File: src/rtl/multi_pwm_ctrl.sv
// Multi-channel closed-loop wheel-angle controller: one angle FSM and PWM handshake per channel.
// Optional stall detection is built when MULTI_PWM_STALL_DET_EN is defined.
module multi_pwm_ch #(
    parameter int ANGLE_W       = 12,
    parameter int RATIO_W       = 8,
    parameter int TOL           = 4,
    parameter int GAIN_SHIFT    = 2,
    parameter int MIN_RATIO     = 20,
    parameter int MAX_RATIO     = 200,
    parameter int STALL_SAMPLES = 8
) (
    input  logic               clock,
    input  logic               reset_n,
    input  logic [ANGLE_W-1:0] tgt,
    input  logic               update,
    input  logic               abort,
    input  logic               cap,
    input  logic [ANGLE_W-1:0] sample,
    input  logic               pwm_done,
    output logic               done,
    output logic [ANGLE_W-1:0] cur,
    output logic               pwm_update,
    output logic               pwm_enable,
    output logic [RATIO_W-1:0] ratio,
    output logic               dir,
    output logic               stall_fail
);
    typedef enum logic [1:0] {IDLE, EVAL, UPDATE, WAIT} state_t;
    localparam logic [ANGLE_W-1:0] HALF = ANGLE_W'(1) << (ANGLE_W - 1);

    state_t             state;
    logic [ANGLE_W-1:0] target, err, err_neg;
    logic               sample_new, pend, dir_c, stall_hit;
    logic [31:0]        mag, shifted, ratio_c;

    if (STALL_SAMPLES < 1) begin : g_bad_stall
        $error("STALL_SAMPLES must be at least 1");
    end

    // Exact half turn resolves to the positive direction.
    always_comb begin
        err     = target - cur;
        err_neg = -err;
        dir_c   = (err <= HALF);
        mag     = dir_c ? 32'(err) : 32'(err_neg);
        shifted = mag >> GAIN_SHIFT;
        ratio_c = shifted;
        if (shifted < 32'(MIN_RATIO)) ratio_c = 32'(MIN_RATIO);
        if (shifted > 32'(MAX_RATIO)) ratio_c = 32'(MAX_RATIO);
    end

`ifdef MULTI_PWM_STALL_DET_EN
    localparam int SC_W = $clog2(STALL_SAMPLES + 1);
    logic [SC_W-1:0] scnt;
    logic            same;

    assign same      = cap && (sample == cur) && (state == UPDATE || state == WAIT);
    assign stall_hit = same && !update && !abort && (32'(scnt) == 32'(STALL_SAMPLES - 1));

    always_ff @(posedge clock or negedge reset_n) begin
        if (!reset_n) begin
            scnt       <= '0;
            stall_fail <= 1'b0;
        end else begin
            if (update || (cap && sample != cur)) scnt <= '0;
            else if (same)                        scnt <= scnt + 1'b1;
            if (update)         stall_fail <= 1'b0;
            else if (stall_hit) stall_fail <= 1'b1;
        end
    end
`else
    assign stall_hit  = 1'b0;
    assign stall_fail = 1'b0;
`endif

    always_ff @(posedge clock or negedge reset_n) begin
        if (!reset_n) begin
            state      <= IDLE;
            target     <= '0;
            cur        <= '0;
            sample_new <= 1'b0;
            pend       <= 1'b0;
            done       <= 1'b0;
            pwm_update <= 1'b0;
            pwm_enable <= 1'b0;
            ratio      <= '0;
            dir        <= 1'b0;
        end else begin
            done <= 1'b0;
            if (cap) cur <= sample;
            if (cap)                sample_new <= 1'b1;
            else if (state == EVAL) sample_new <= 1'b0;

            if (abort || stall_hit) begin
                state      <= IDLE;
                pwm_enable <= 1'b0;
                pwm_update <= 1'b0;
                ratio      <= '0;
                pend       <= 1'b0;
            end else begin
                case (state)
                    IDLE: if (update) begin
                        target <= tgt;
                        state  <= EVAL;
                    end
                    EVAL: begin
                        if (update) begin
                            target <= tgt;
                        end else if (mag <= 32'(TOL)) begin
                            done       <= 1'b1;
                            pwm_enable <= 1'b0;
                            ratio      <= '0;
                            state      <= IDLE;
                        end else begin
                            ratio      <= ratio_c[RATIO_W-1:0];
                            dir        <= dir_c;
                            pwm_enable <= 1'b1;
                            pwm_update <= 1'b1;
                            state      <= UPDATE;
                        end
                    end
                    // A retarget during the handshake is remembered and evaluated after the ack.
                    UPDATE: begin
                        if (update) target <= tgt;
                        if (pwm_done) begin
                            pwm_update <= 1'b0;
                            pend       <= 1'b0;
                            state      <= (pend || update) ? EVAL : WAIT;
                        end else if (update) begin
                            pend <= 1'b1;
                        end
                    end
                    WAIT: begin
                        if (update) target <= tgt;
                        if (update || sample_new || cap) state <= EVAL;
                    end
                    default: state <= IDLE;
                endcase
            end
        end
    end
endmodule

module multi_pwm_ctrl #(
    parameter int NUM_CH        = 4,
    parameter int ANGLE_W       = 12,
    parameter int RATIO_W       = 8,
    parameter int TOL           = 4,
    parameter int GAIN_SHIFT    = 2,
    parameter int MIN_RATIO     = 20,
    parameter int MAX_RATIO     = 200,
    parameter int STALL_SAMPLES = 8,
    localparam int CH_W         = (NUM_CH > 1) ? $clog2(NUM_CH) : 1
) (
    input  logic                       clock,
    input  logic                       reset_n,
    input  logic [NUM_CH*ANGLE_W-1:0]  target_angle,
    input  logic [NUM_CH-1:0]          angle_update,
    input  logic [NUM_CH-1:0]          abort_angle,
    output logic [NUM_CH-1:0]          angle_done,
    output logic [NUM_CH*ANGLE_W-1:0]  current_angle,
    input  logic                       enc_valid,
    input  logic [CH_W-1:0]            enc_ch,
    input  logic [ANGLE_W-1:0]         enc_angle,
    output logic [NUM_CH-1:0]          pwm_update,
    input  logic [NUM_CH-1:0]          pwm_done,
    output logic [NUM_CH-1:0]          pwm_enable,
    output logic [NUM_CH*RATIO_W-1:0]  pwm_ratio,
    output logic [NUM_CH-1:0]          pwm_direction,
    output logic [NUM_CH-1:0]          stall_fail
);
    // Tags with no matching channel simply match no instance and are dropped.
    for (genvar i = 0; i < NUM_CH; i++) begin : g_ch
        localparam logic [CH_W-1:0] ID = CH_W'(i);
        multi_pwm_ch #(
            .ANGLE_W(ANGLE_W), .RATIO_W(RATIO_W), .TOL(TOL), .GAIN_SHIFT(GAIN_SHIFT),
            .MIN_RATIO(MIN_RATIO), .MAX_RATIO(MAX_RATIO), .STALL_SAMPLES(STALL_SAMPLES)
        ) u_ch (
            .clock      (clock),
            .reset_n    (reset_n),
            .tgt        (target_angle[i*ANGLE_W +: ANGLE_W]),
            .update     (angle_update[i]),
            .abort      (abort_angle[i]),
            .cap        (enc_valid && (enc_ch == ID)),
            .sample     (enc_angle),
            .pwm_done   (pwm_done[i]),
            .done       (angle_done[i]),
            .cur        (current_angle[i*ANGLE_W +: ANGLE_W]),
            .pwm_update (pwm_update[i]),
            .pwm_enable (pwm_enable[i]),
            .ratio      (pwm_ratio[i*RATIO_W +: RATIO_W]),
            .dir        (pwm_direction[i]),
            .stall_fail (stall_fail[i])
        );
    end
endmodule
File: config.mk
export PLATFORM = ihp-sg13g2
export DESIGN_NAME = multi_pwm_ctrl
export DESIGN_NICKNAME = d
export VERILOG_FILES = /design/src/rtl/multi_pwm_ctrl.sv
export SDC_FILE = /design/constraint.sdc
export NUM_CORES = 1
export LEC_CHECK = 0
export BUFFER_PORTS_ARGS = -buffer_cell sg13g2_buf_2
export CAP_MARGIN = 5
export CORE_AREA = 30 30 249 252
export DETAILED_ROUTE_END_ITERATION = 7
export DIE_AREA = 0 0 279 282
export PLACE_DENSITY = 0.72
export SLEW_MARGIN = 20
export SYNTH_ARGS = -nofsm -noshare
export SYNTH_HDL_FRONTEND = slang
export SYNTH_SLANG_ARGS = --single-unit
File: constraint.sdc
create_clock -name clock -period 4.81 [get_ports clock]
set_input_delay 0.481 -clock clock [delete_from_list [all_inputs] [get_ports clock]]
set_output_delay 0.481 -clock clock [all_outputs]
set_load 0.005 [all_outputs]
==> flow_metrics.tcl, run 1 <==
set metrics [dict create \
    grt_util_metal3 0.128 \
    hpwl_um 39200 \
    yosysSeqAreaShare 0.369 \
    synth-compound-area-share 0.146 \
    timing.fmax_ghz 0.336 \
    final_util 0.495 \
    muxShareOfSynthArea 0.0899 \
    worstMarginPinSlew_ns 0.616 \
    start_util 0.443 \
    drv_cap 0 \
    synthFlopType "dfrbpq_1" \
    cts_setup_buffers 0 \
    dieArea_mm2 0.0787 \
    ff_latch_area_mm2 0.00784 \
    coreArea_mm2 0.0479 \
    hold_depth 2 \
    clockBufferDepth 3 \
    overflow 0 \
    n_tap_cell 0 \
    grt_util_metal4 0.00183 \
    synth_comb_area_leader "simple AND/OR/NAND/NOR gates" \
    hold_path_class "in -> reg" \
    final-hold-violation-count 0 \
    slew_headroom 0.754 \
    metal2_usage 0.193 \
    yosysWarnings 1 \
    clock_sinks 160 \
    num-fill-cells 2814 \
    power.density_mw_per_mm2 233 \
    worst_hold_path.endpoint "g_ch[1].u_ch.state[1]" \
    worst_r2r_endpoint "g_ch[2].u_ch.dir" \
    worst_setup_path_start_kind "register" \
    worst-setup-path-type "reg -> reg" \
    setup_viol 0 \
    first_pass_iters 5 \
    synthesis.area_mm2 0.0212 \
    io_buffers 172 \
    violations "fanout limit" \
    final_nets 1721 \
    antenna_found_initial 0 \
    status "finished, violations left" \
    diodes 0 \
    finalCritPeriodShare 0.618 \
    worst_clock_skew_ns 0.00779 \
    power.total_mw 5.52 \
    r2r_cells 13 \
    irDropWorstVdd_v 0.00665 \
    fin_setup_tns_ns 0 \
    die_x_um 279 \
    grtUsageTotal 0.0791 \
    cts-root-buf "buf_8" \
    rsz0062_at_grt "false" \
    grt_first_pass_wirelength_um 73500 \
    gp_congestion 0.541 \
    clk_latency_ns 0.37 \
    routed_wl_um 48800 \
    drcViolationCount 0 \
    synth_cell_type_count 38 \
    grt_busiest_layer "Metal2" \
    drv_fanout 1 \
    grt_pass1_vias 10800 \
    drtIter0Drc 621 \
    ctsHoldBuffers 0 \
    yosys.area_share.simple 0.277 \
    cts.clk_slew.worst_paths_ns 0.03 \
    synth_cells 1483 \
    ioPinCount 177 \
    drive_gt1_frac 0.147 \
    slew_viol_final 0 \
    avgViaCountPerCell 6.63 \
    ff2ff_setup_slack_ns 1.84 \
    row_count 58 \
    layout_min_cycle_time_ns 2.97 \
    end_kind "register" \
    cts_buffers 49 \
    die_h_um 282 \
    ctsResizeCount 0 \
    synth_xor_area_frac 0.0540 \
    crit_arrival_ns 3.22 \
    worstHoldStart "abort_angle[1]" \
    leakage_nw 1650 \
    num_vias 10900 \
    postRouteAntennaNets 0 \
    area_growth_pct 11.7 \
    htreeDepth 5 \
    multi_input_area_mm2 0.0120 \
    ys_seq_elements 160 \
    syn_area_per_cell_um2 14.3 \
    crit_required_ns 5.06 \
    wl_per_cell_um 29.7 \
    cts_tree "built" \
    grt_max_degree 17 \
    reg2reg_from "g_ch[2].u_ch.target[3]" \
    crit_fanout 7 \
]
kinds of logic after synthesis:
kind of cell | count (synthesis)
AOI/OAI and AO/OA | 300
xor gates and xnor gates | 79
buffers and inverters | 180
DFF | 160
muxes | 104
other | 1
and+or+nand+nor | 659
cells in the final DEF, fill, tap and decap left out, types with 5 or more instances in the layout:
| master | synthesis | layout |
|---|---|---|
| mux2_1 | 102 | 102 |
| nor4_2 | 5 | 5 |
| buf_8 | 3 | 33 |
| nor4_1 | 15 | 15 |
| buf_16 | 0 | 16 |
| and2_1 | 38 | 38 |
| xor2_1 | 24 | 24 |
| buf_2 | 17 | 172 |
| a21oi_1 | 82 | 82 |
| nand4_1 | 19 | 19 |
| and3_1 | 15 | 15 |
| a21o_1 | 28 | 28 |
| nand2_1 | 160 | 160 |
| nand2b_1 | 67 | 67 |
| nor3_1 | 40 | 40 |
| nand3_1 | 54 | 54 |
| inv_1 | 57 | 57 |
| dfrbpq_1 | 160 | 160 |
| xnor2_1 | 55 | 55 |
| buf_1 | 95 | 58 |
| nand3b_1 | 16 | 16 |
| o21ai_1 | 120 | 120 |
| and4_1 | 5 | 5 |
| or3_1 | 15 | 15 |
| a221oi_1 | 40 | 40 |
| nor2_1 | 116 | 116 |
| or2_1 | 23 | 23 |
| nor2b_1 | 56 | 56 |
| a22oi_1 | 26 | 26 |
Yosys cell counts, drive strengths merged, types with 16 or more instances:
| master | n | area, µm² |
|---|---|---|
| a21o | 28 | 356 |
| a21oi | 86 | 802 |
| a221oi | 40 | 581 |
| a22oi | 26 | 282 |
| and2 | 38 | 345 |
| buf | 123 | 1030 |
| dfrbpq | 160 | 7840 |
| inv | 57 | 310 |
| mux2 | 103 | 1870 |
| nand2 | 162 | 1180 |
| nand2b | 70 | 651 |
| nand3 | 54 | 490 |
| nand3b | 16 | 203 |
| nand4 | 19 | 207 |
| nor2 | 118 | 864 |
| nor2b | 56 | 508 |
| nor3 | 44 | 428 |
| nor4 | 20 | 272 |
| o21ai | 120 | 1090 |
| or2 | 23 | 209 |
| xnor2 | 55 | 798 |
| xor2 | 24 | 348 |
cell type report:
type,instances,share of cell area
multi-input cells,1142,0.508
flip-flops and latches,160,0.331
repair buffers,230,0.0836
clock buffers,49,0.0635
inverters,57,0.0131
tie cells,4,0.00122
state kept, by name, indices dropped and copies added (netlist names):
name and cells:
g_ch.u_ch.ratio 32, g_ch.u_ch.sample_new 4, g_ch.u_ch.pend 4, g_ch.u_ch.cur 48
g_ch.u_ch.pwm_update 4, g_ch.u_ch.target 48, g_ch.u_ch.dir 4, g_ch.u_ch.state 8
g_ch.u_ch.done 4, g_ch.u_ch.pwm_enable 4
per-layer routing:
| layer | routed length [µm] | part of all wire |
|---|---|---|
| Metal2 | 25300 | 0.52 |
| Metal3 | 22000 | 0.45 |
| Metal4 | 1520 | 0.031 |
| Metal5 | 12 | 0.00025 |
report_power, final:
part	switching, mW	internal, mW
logic	1.09	0.828
registers	0.121	2.03
clock network	0.469	0.986
critical path: stages, from the launching register on:
cell and delay (ns):
dfrbpq_1 0.24, nand2b_1 0.16, a21oi_1 0.13, nor4_2 0.21
a221oi_1 0.16, or3_1 0.23, o21ai_1 0.13, nand2_1 0.08
a221oi_1 0.42, mux2_1 0.28, xor2_1 0.18, nand4_1 0.29
nand2_1 0.15, mux2_1 0.18
how the worst max path moves through the flow:
stage | end | slack, ns | cells after the start | startpoint
3_5_place_dp | g_ch[2].u_ch.dir | 1.88 | 13 | g_ch[2].u_ch.cur[6]
2_1_floorplan | g_ch[2].u_ch.dir | 2.45 | 17 | g_ch[2].u_ch.cur[6]
3_3_place_gp | g_ch[2].u_ch.dir | 2.00 | 13 | g_ch[2].u_ch.cur[6]
5_1_grt | g_ch[2].u_ch.dir | 1.54 | 13 | g_ch[2].u_ch.target[3]
4_1_cts | g_ch[2].u_ch.dir | 1.84 | 13 | g_ch[2].u_ch.target[3]
6_report | g_ch[2].u_ch.dir | 1.84 | 13 | g_ch[2].u_ch.target[3]
stage by stage:
stage	worst slack [ns]	instance area [µm²]	std cells	hold WS [ns]
finish	1.84	23700	1642	0.253
global route	1.54	23700	1642	0.220
CTS	1.84	23700	1642	0.231
detailed placement	1.88	22200	1593	0.275
global placement	2.00	22200	1593	0.274
floorplan	2.45	21200	1486	0.263
Note: power is estimated with default switching activity, not from simulation.
==> run 2: changes to the inputs <==
- clock period: 4.81 -> 2.9 ns (I/O delays scaled with it)
==> run 2 against run 1 <==
Against the previous run:
- cell area is 0.72% higher
- clock power is 64% higher
- global-route usage is 0.070 points higher
- highest routed layer unchanged
- sequential share of layout area is 0.24 points lower
- combinational power is 67% higher
- largest cell class unchanged
- die area stayed put
- worst hold slack worse by 0.17 ns
- wire length is 0.94% higher
- final cell count is 1.3% higher
- critical path type unchanged
- the run still ends with fanout limit unresolved
- first-iteration DRC count is 18% lower
- critical path depth is 2 higher
==> flow_metrics.tcl, run 2 (synthesized netlist as in run 1, its figures left out) <==
set metrics [dict create \
    slew_headroom 0.798 \
    comb_power_share 0.350 \
    leakage_nw 1630 \
    area_growth_pct 12.5 \
    clk_latency_ns 0.37 \
    drv_fanout 1 \
    p_sw_mw 2.79 \
    num_vias 11000 \
    final_util 0.499 \
    grtUsageTotal 0.0798 \
    grt_pass1_vias 11000 \
    worst_r2r_endpoint "g_ch[0].u_ch.dir" \
    hold_path_class "in -> reg" \
    clock_power_share 0.261 \
    first_pass_iters 5 \
    coreArea_mm2 0.0479 \
    wl_per_cell_um 29.6 \
    htreeDepth 5 \
    hold_ws_ns 0.0786 \
    row_count 58 \
    drive_gt1_frac 0.150 \
    worstMarginPinSlew_ns 0.508 \
    power.total_mw 9.18 \
    avgViaCountPerCell 6.60 \
    crit_required_ns 3.15 \
    final_nets 1742 \
    crit_arrival_ns 2.93 \
    dpl.cell_count 1604 \
    crit_fanout 7 \
    finalCritPeriodShare 0.924 \
    cts_buffers 49 \
    ioPinCount 177 \
    violations "fanout limit" \
    worst-setup-path-type "reg -> reg" \
    gp_congestion 0.539 \
    cp_cell_sequence "xnor2_1 -> nand3_1 -> or3_1 -> a221oi_1 -> buf_2 -> buf_1 -> and2_1 -> mux2_1 -> a22oi_1 -> or2_1 -> xnor2_1 -> and2_1 -> nor4_2 -> nand2b_1 -> mux2_1" \
    grt_max_degree 17 \
    timing.fmax_ghz 0.373 \
    worst_clock_skew_ns 0.00713 \
    status "finished, violations left" \
    die_h_um 282 \
    cts_tree "built" \
    worst_hold_path.endpoint "g_ch[0].u_ch.target[9]" \
    setup_viol 0 \
    seq_power_share 0.389 \
    ctsHoldBuffers 0 \
    cts.clk_slew.worst_paths_ns 0.03 \
    hpwl_um 39600 \
    ff2ff_setup_slack_ns 0.22 \
    p_int_mw 6.40 \
    clockBufferDepth 3 \
    power.density_mw_per_mm2 385 \
    switching_share 0.303 \
    grt_first_pass_wirelength_um 74400 \
    routed_wl_um 49300 \
    overflow 0 \
    clock_sinks 160 \
    hold_depth 3 \
    die_x_um 279 \
    final-hold-violation-count 0 \
    final_common_cell "buf_2" \
    rsz0062_at_grt "false" \
    io_buffers 172 \
    drcViolationCount 0 \
    cp_slowest_stage_delay_ns 0.26 \
    drv_cap 0 \
    diodes 0 \
    reg2reg_from "g_ch[0].u_ch.cur[4]" \
    n_tap_cell 0 \
    fin_setup_tns_ns 0 \
    worst_setup_path_start_kind "register" \
    start_util 0.443 \
    antenna_found_initial 0 \
    postRouteAntennaNets 0 \
    final_cell_mix "buf_2, nand2_1, dfrbpq_1" \
    layout_min_cycle_time_ns 2.68 \
    dieArea_mm2 0.0787 \
    instances_no_fill 1663 \
    r2r_cells 15 \
    end_kind "register" \
    irDropWorstVdd_v 0.00862 \
    worstHoldStart "target_angle[9]" \
    drtIter0Drc 510 \
    slew_viol_final 0 \
    reg_top3 "g_ch.u_ch.cur (48), g_ch.u_ch.target (48), g_ch.u_ch.ratio (32)" \
    slowest_stage "xnor2_1" \
    cts-root-buf "buf_8" \
]
## run 2: changes by cell type in the layout (fill, tap and decap cells not counted)
cell | previous run | this run
nand2b_1 | 67 | 66
nand2b_2 | 3 | 4
buf_2 | 172 | 179
buf_1 | 58 | 72
## run 2: cell type report
type                            count  area, µm²
Inverter                           57        310
Tie cell                            4       29.0
Fill cell                        2838      24000
Timing Repair Buffer              251       2150
Multi-Input combinational cell   1142      12000
Clock buffer                       49       1500
Sequential cell                   160       7840
## run 2: critical path, delay by kind of cell, from the launching register on
kind / cells / cell delay [ns]
AOI/OAI and AO/OA: 2 / 0.31
xor gates and xnor gates: 2 / 0.35
buffers and inverters: 2 / 0.22
DFF: 1 / 0.22
muxes: 2 / 0.40
and+or+nand+nor: 7 / 1.07
## run 2: per-layer routing
metal	GRT usage	wire length [µm]	share of wire	vias to the layer above
Metal2	0.194	25300	0.51	5051
Metal1	-	-	-	5587
Metal3	0.130	22100	0.45	333
Metal4	0.000646	1870	0.038	2
Metal5	0	9	0.00018	-
## run 2: worst max path at each step
| stage | from | endpoint | depth (start not counted) |
|---|---|---|---|
| 2_1_floorplan | g_ch[2].u_ch.cur[6] | g_ch[2].u_ch.dir | 17 |
| 3_3_place_gp | g_ch[0].u_ch.cur[4] | g_ch[0].u_ch.dir | 13 |
| 3_5_place_dp | g_ch[0].u_ch.cur[4] | g_ch[0].u_ch.dir | 13 |
| 4_1_cts | g_ch[0].u_ch.cur[4] | g_ch[0].u_ch.dir | 13 |
| 5_1_grt | g_ch[2].u_ch.cur[6] | g_ch[2].u_ch.dir | 13 |
| 6_report | g_ch[0].u_ch.cur[4] | g_ch[0].u_ch.dir | 15 |
## run 2: timing repair
item / 4_1_cts / 5_1_grt
hold endpoints to repair: 0 / 0
setup buffers: 0 / 10
resized for setup: 0 / 2
endpoints found under the setup margin: 0 / 25
## run 2: per-stage QoR
stage,cell area (µm²),setup slack (ns)
2_1_floorplan,21200,0.537
3_3_place_gp,22300,0.222
3_5_place_dp,22300,0.0826
4_1_cts,23800,0.0752
5_1_grt,23900,0.00413
6_report,23900,0.220
## run 2: power groups by stage
stage / sequential, mW / combinational, mW / clock, mW
2_1_floorplan: 3.51 / 2.52 / 0
3_3_place_gp: 3.59 / 3.10 / 0
3_5_place_dp: 3.59 / 3.16 / 0
4_1_cts: 3.57 / 3.17 / 2.43
5_1_grt: 3.61 / 3.54 / 2.53
6_report: 3.57 / 3.21 / 2.40
==> run 3: changes to the inputs <==
- PLACE_DENSITY: 0.72 -> 0.74
- clock period: 2.9 -> 2.2 ns (I/O delays scaled with it)
==> run 3 against run 2 <==
Against the previous run:
- the flow finishes with violations (fanout limit, setup timing)
- final cell count up 22%
- total power increased by 45%
- die area unchanged
- clock power rose by 34%
- clock skew is 0.0018 ns higher
- worst hold slack got worse by 0.046 ns
- register-to-register slack worse by 0.42 ns
- highest routed layer is now Metal4
==> flow_metrics.tcl, run 3 (synthesized netlist as in run 1, its figures left out) <==
set metrics [dict create \
    status "finished, violations left" \
    violations "fanout limit, setup timing" \
    n_tap_cell 0 \
    htreeDepth 5 \
    worstMarginPinSlew_ns 0.530 \
    hold_ws_ns 0.0330 \
    wl_per_cell_um 26.6 \
    crit_arrival_ns 2.64 \
    clk_latency_ns 0.37 \
    irDropWorstVdd_v 0.00667 \
    avgViaCountPerCell 6.06 \
    hpwl_um 42200 \
    final_cell_mix "buf_1, buf_2, dfrbpq_1" \
    drv_cap 0 \
    dieArea_mm2 0.0787 \
    drive_gt1_frac 0.183 \
    ff_latch_area_mm2 0.00785 \
    start_util 0.443 \
    num-fill-cells 2636 \
    post_dp_cell_area_mm2 0.0243 \
    coreArea_mm2 0.0479 \
    cts_tree "built" \
    final-hold-violation-count 0 \
    slew_headroom 0.789 \
    routed_wl_um 54200 \
    crit_fanout 4 \
    reg_top3 "g_ch.u_ch.cur (48), g_ch.u_ch.target (48), g_ch.u_ch.ratio (32)" \
    worst_clock_skew_ns 0.00890 \
    gp_congestion 0.534 \
    drtIter0Drc 689 \
    antenna_found_initial 0 \
    fin_ws_ns -0.197 \
    slew_viol_final 0 \
    finalCritPeriodShare 1.09 \
    first_pass_iters 5 \
    fin_setup_tns_ns -4.89 \
    timing.fmax_ghz 0.417 \
    rsz0062_at_grt "true" \
    drv_fanout 1 \
    die_h_um 282 \
    io_buffers 172 \
    final_nets 2114 \
    cts-root-buf "buf_8" \
    crit_required_ns 2.44 \
    postRouteAntennaNets 0 \
    clock_sinks 160 \
    num_vias 12300 \
    leakage_nw 1470 \
    cts.clk_slew.worst_paths_ns 0.03 \
    drcViolationCount 0 \
    end_kind "register" \
    setup_viol 43 \
    power.density_mw_per_mm2 491 \
    area_growth_pct 27.6 \
    fin_area_mm2 0.0271 \
    overflow 0 \
    ioPinCount 177 \
    cts_buffers 49 \
    grt_first_pass_wirelength_um 81800 \
    grt_max_degree 17 \
    worst_setup_path_start_kind "register" \
    clockBufferDepth 3 \
    hold_path_class "in -> reg" \
    worst-setup-path-type "reg -> reg" \
    diodes 0 \
    grtUsageTotal 0.0873 \
    grt_pass1_vias 12200 \
    ff2ff_setup_slack_ns -0.20 \
    final_common_cell "buf_1" \
    die_x_um 279 \
    multi_input_area_mm2 0.0123 \
    place_ws_ns -0.255 \
    layout_min_cycle_time_ns 2.40 \
    row_count 58 \
]
-- run 3: cell count changes in the layout (fill, tap and decap cells not counted), sizes merged --
cell and delta:
buf +365, dlygate4sd3 +9
-- run 3: timing repair --
item / CTS / global route
hold endpoints to repair: 12 / 1
pin swaps: 88 / 92
setup endpoints to repair: 43 / 51
cloned: 0 / 0
gates resized for setup: 42 / 54
setup buffers: 74 / 42
hold buffers: 8 / 1
-- run 3: per-layer routing --
metal   up-vias  GRT usage  routed length [µm]
Metal1     6346          -                   -
Metal2     5577      0.218               28100
Metal3      425      0.138               23600
Metal4        0   0.000968                2500
Metal5        -          0                   0
-- run 3: report_power, final --
part / internal, mW / switching [mW]
clock network: 2.17 / 1.04
registers: 4.44 / 0.242
logic: 2.56 / 2.83
-- run 3: final cells by class --
type                       instances  area share
timing repair buffer             623       0.187
inverter                          57      0.0115
sequential                       160       0.290
clock buffer                      51      0.0561
multi-input combinational       1142       0.455
tie                                4     0.00107
-- run 3: through the flow --
step                      instances  utilization  power, mW
after floorplan                1486            -       7.96
after global placement         1876        0.508       9.40
after detailed placement       1876        0.508       9.54
after CTS                      2005        0.556       13.0
after global routing           2037        0.565       14.0
final                          2037        0.565       13.3
-- run 3: worst paths after layout --
kind                                   startpoint                      end  depth (start not counted)
setup / recovery           g_ch[3].u_ch.target[0]    g_ch[3].u_ch.ratio[5]                         16
hold / removal                   target_angle[15]   g_ch[1].u_ch.target[3]                          3
setup reg to reg           g_ch[3].u_ch.target[0]    g_ch[3].u_ch.ratio[5]                         16
hold reg to reg             g_ch[3].u_ch.ratio[1]    g_ch[3].u_ch.ratio[1]                          2
max in group asynchronous                 reset_n    g_ch[0].u_ch.ratio[7]                          4
min in group asynchronous                 reset_n  g_ch[1].u_ch.target[10]                          1
-- run 3: critical path: stages (launching register included) --
cell	delay [ns]
dfrbpq_2	0.18
nand2b_2	0.13
a221oi_1	0.20
or3_1	0.19
a221oi_1	0.09
buf_2	0.12
buf_2	0.08
o21ai_1	0.10
nand4_1	0.19
a21oi_2	0.15
a22oi_1	0.16
o21ai_1	0.17
a21oi_2	0.07
o21ai_1	0.14
nand3b_1	0.13
buf_2	0.11
o21ai_1	0.08
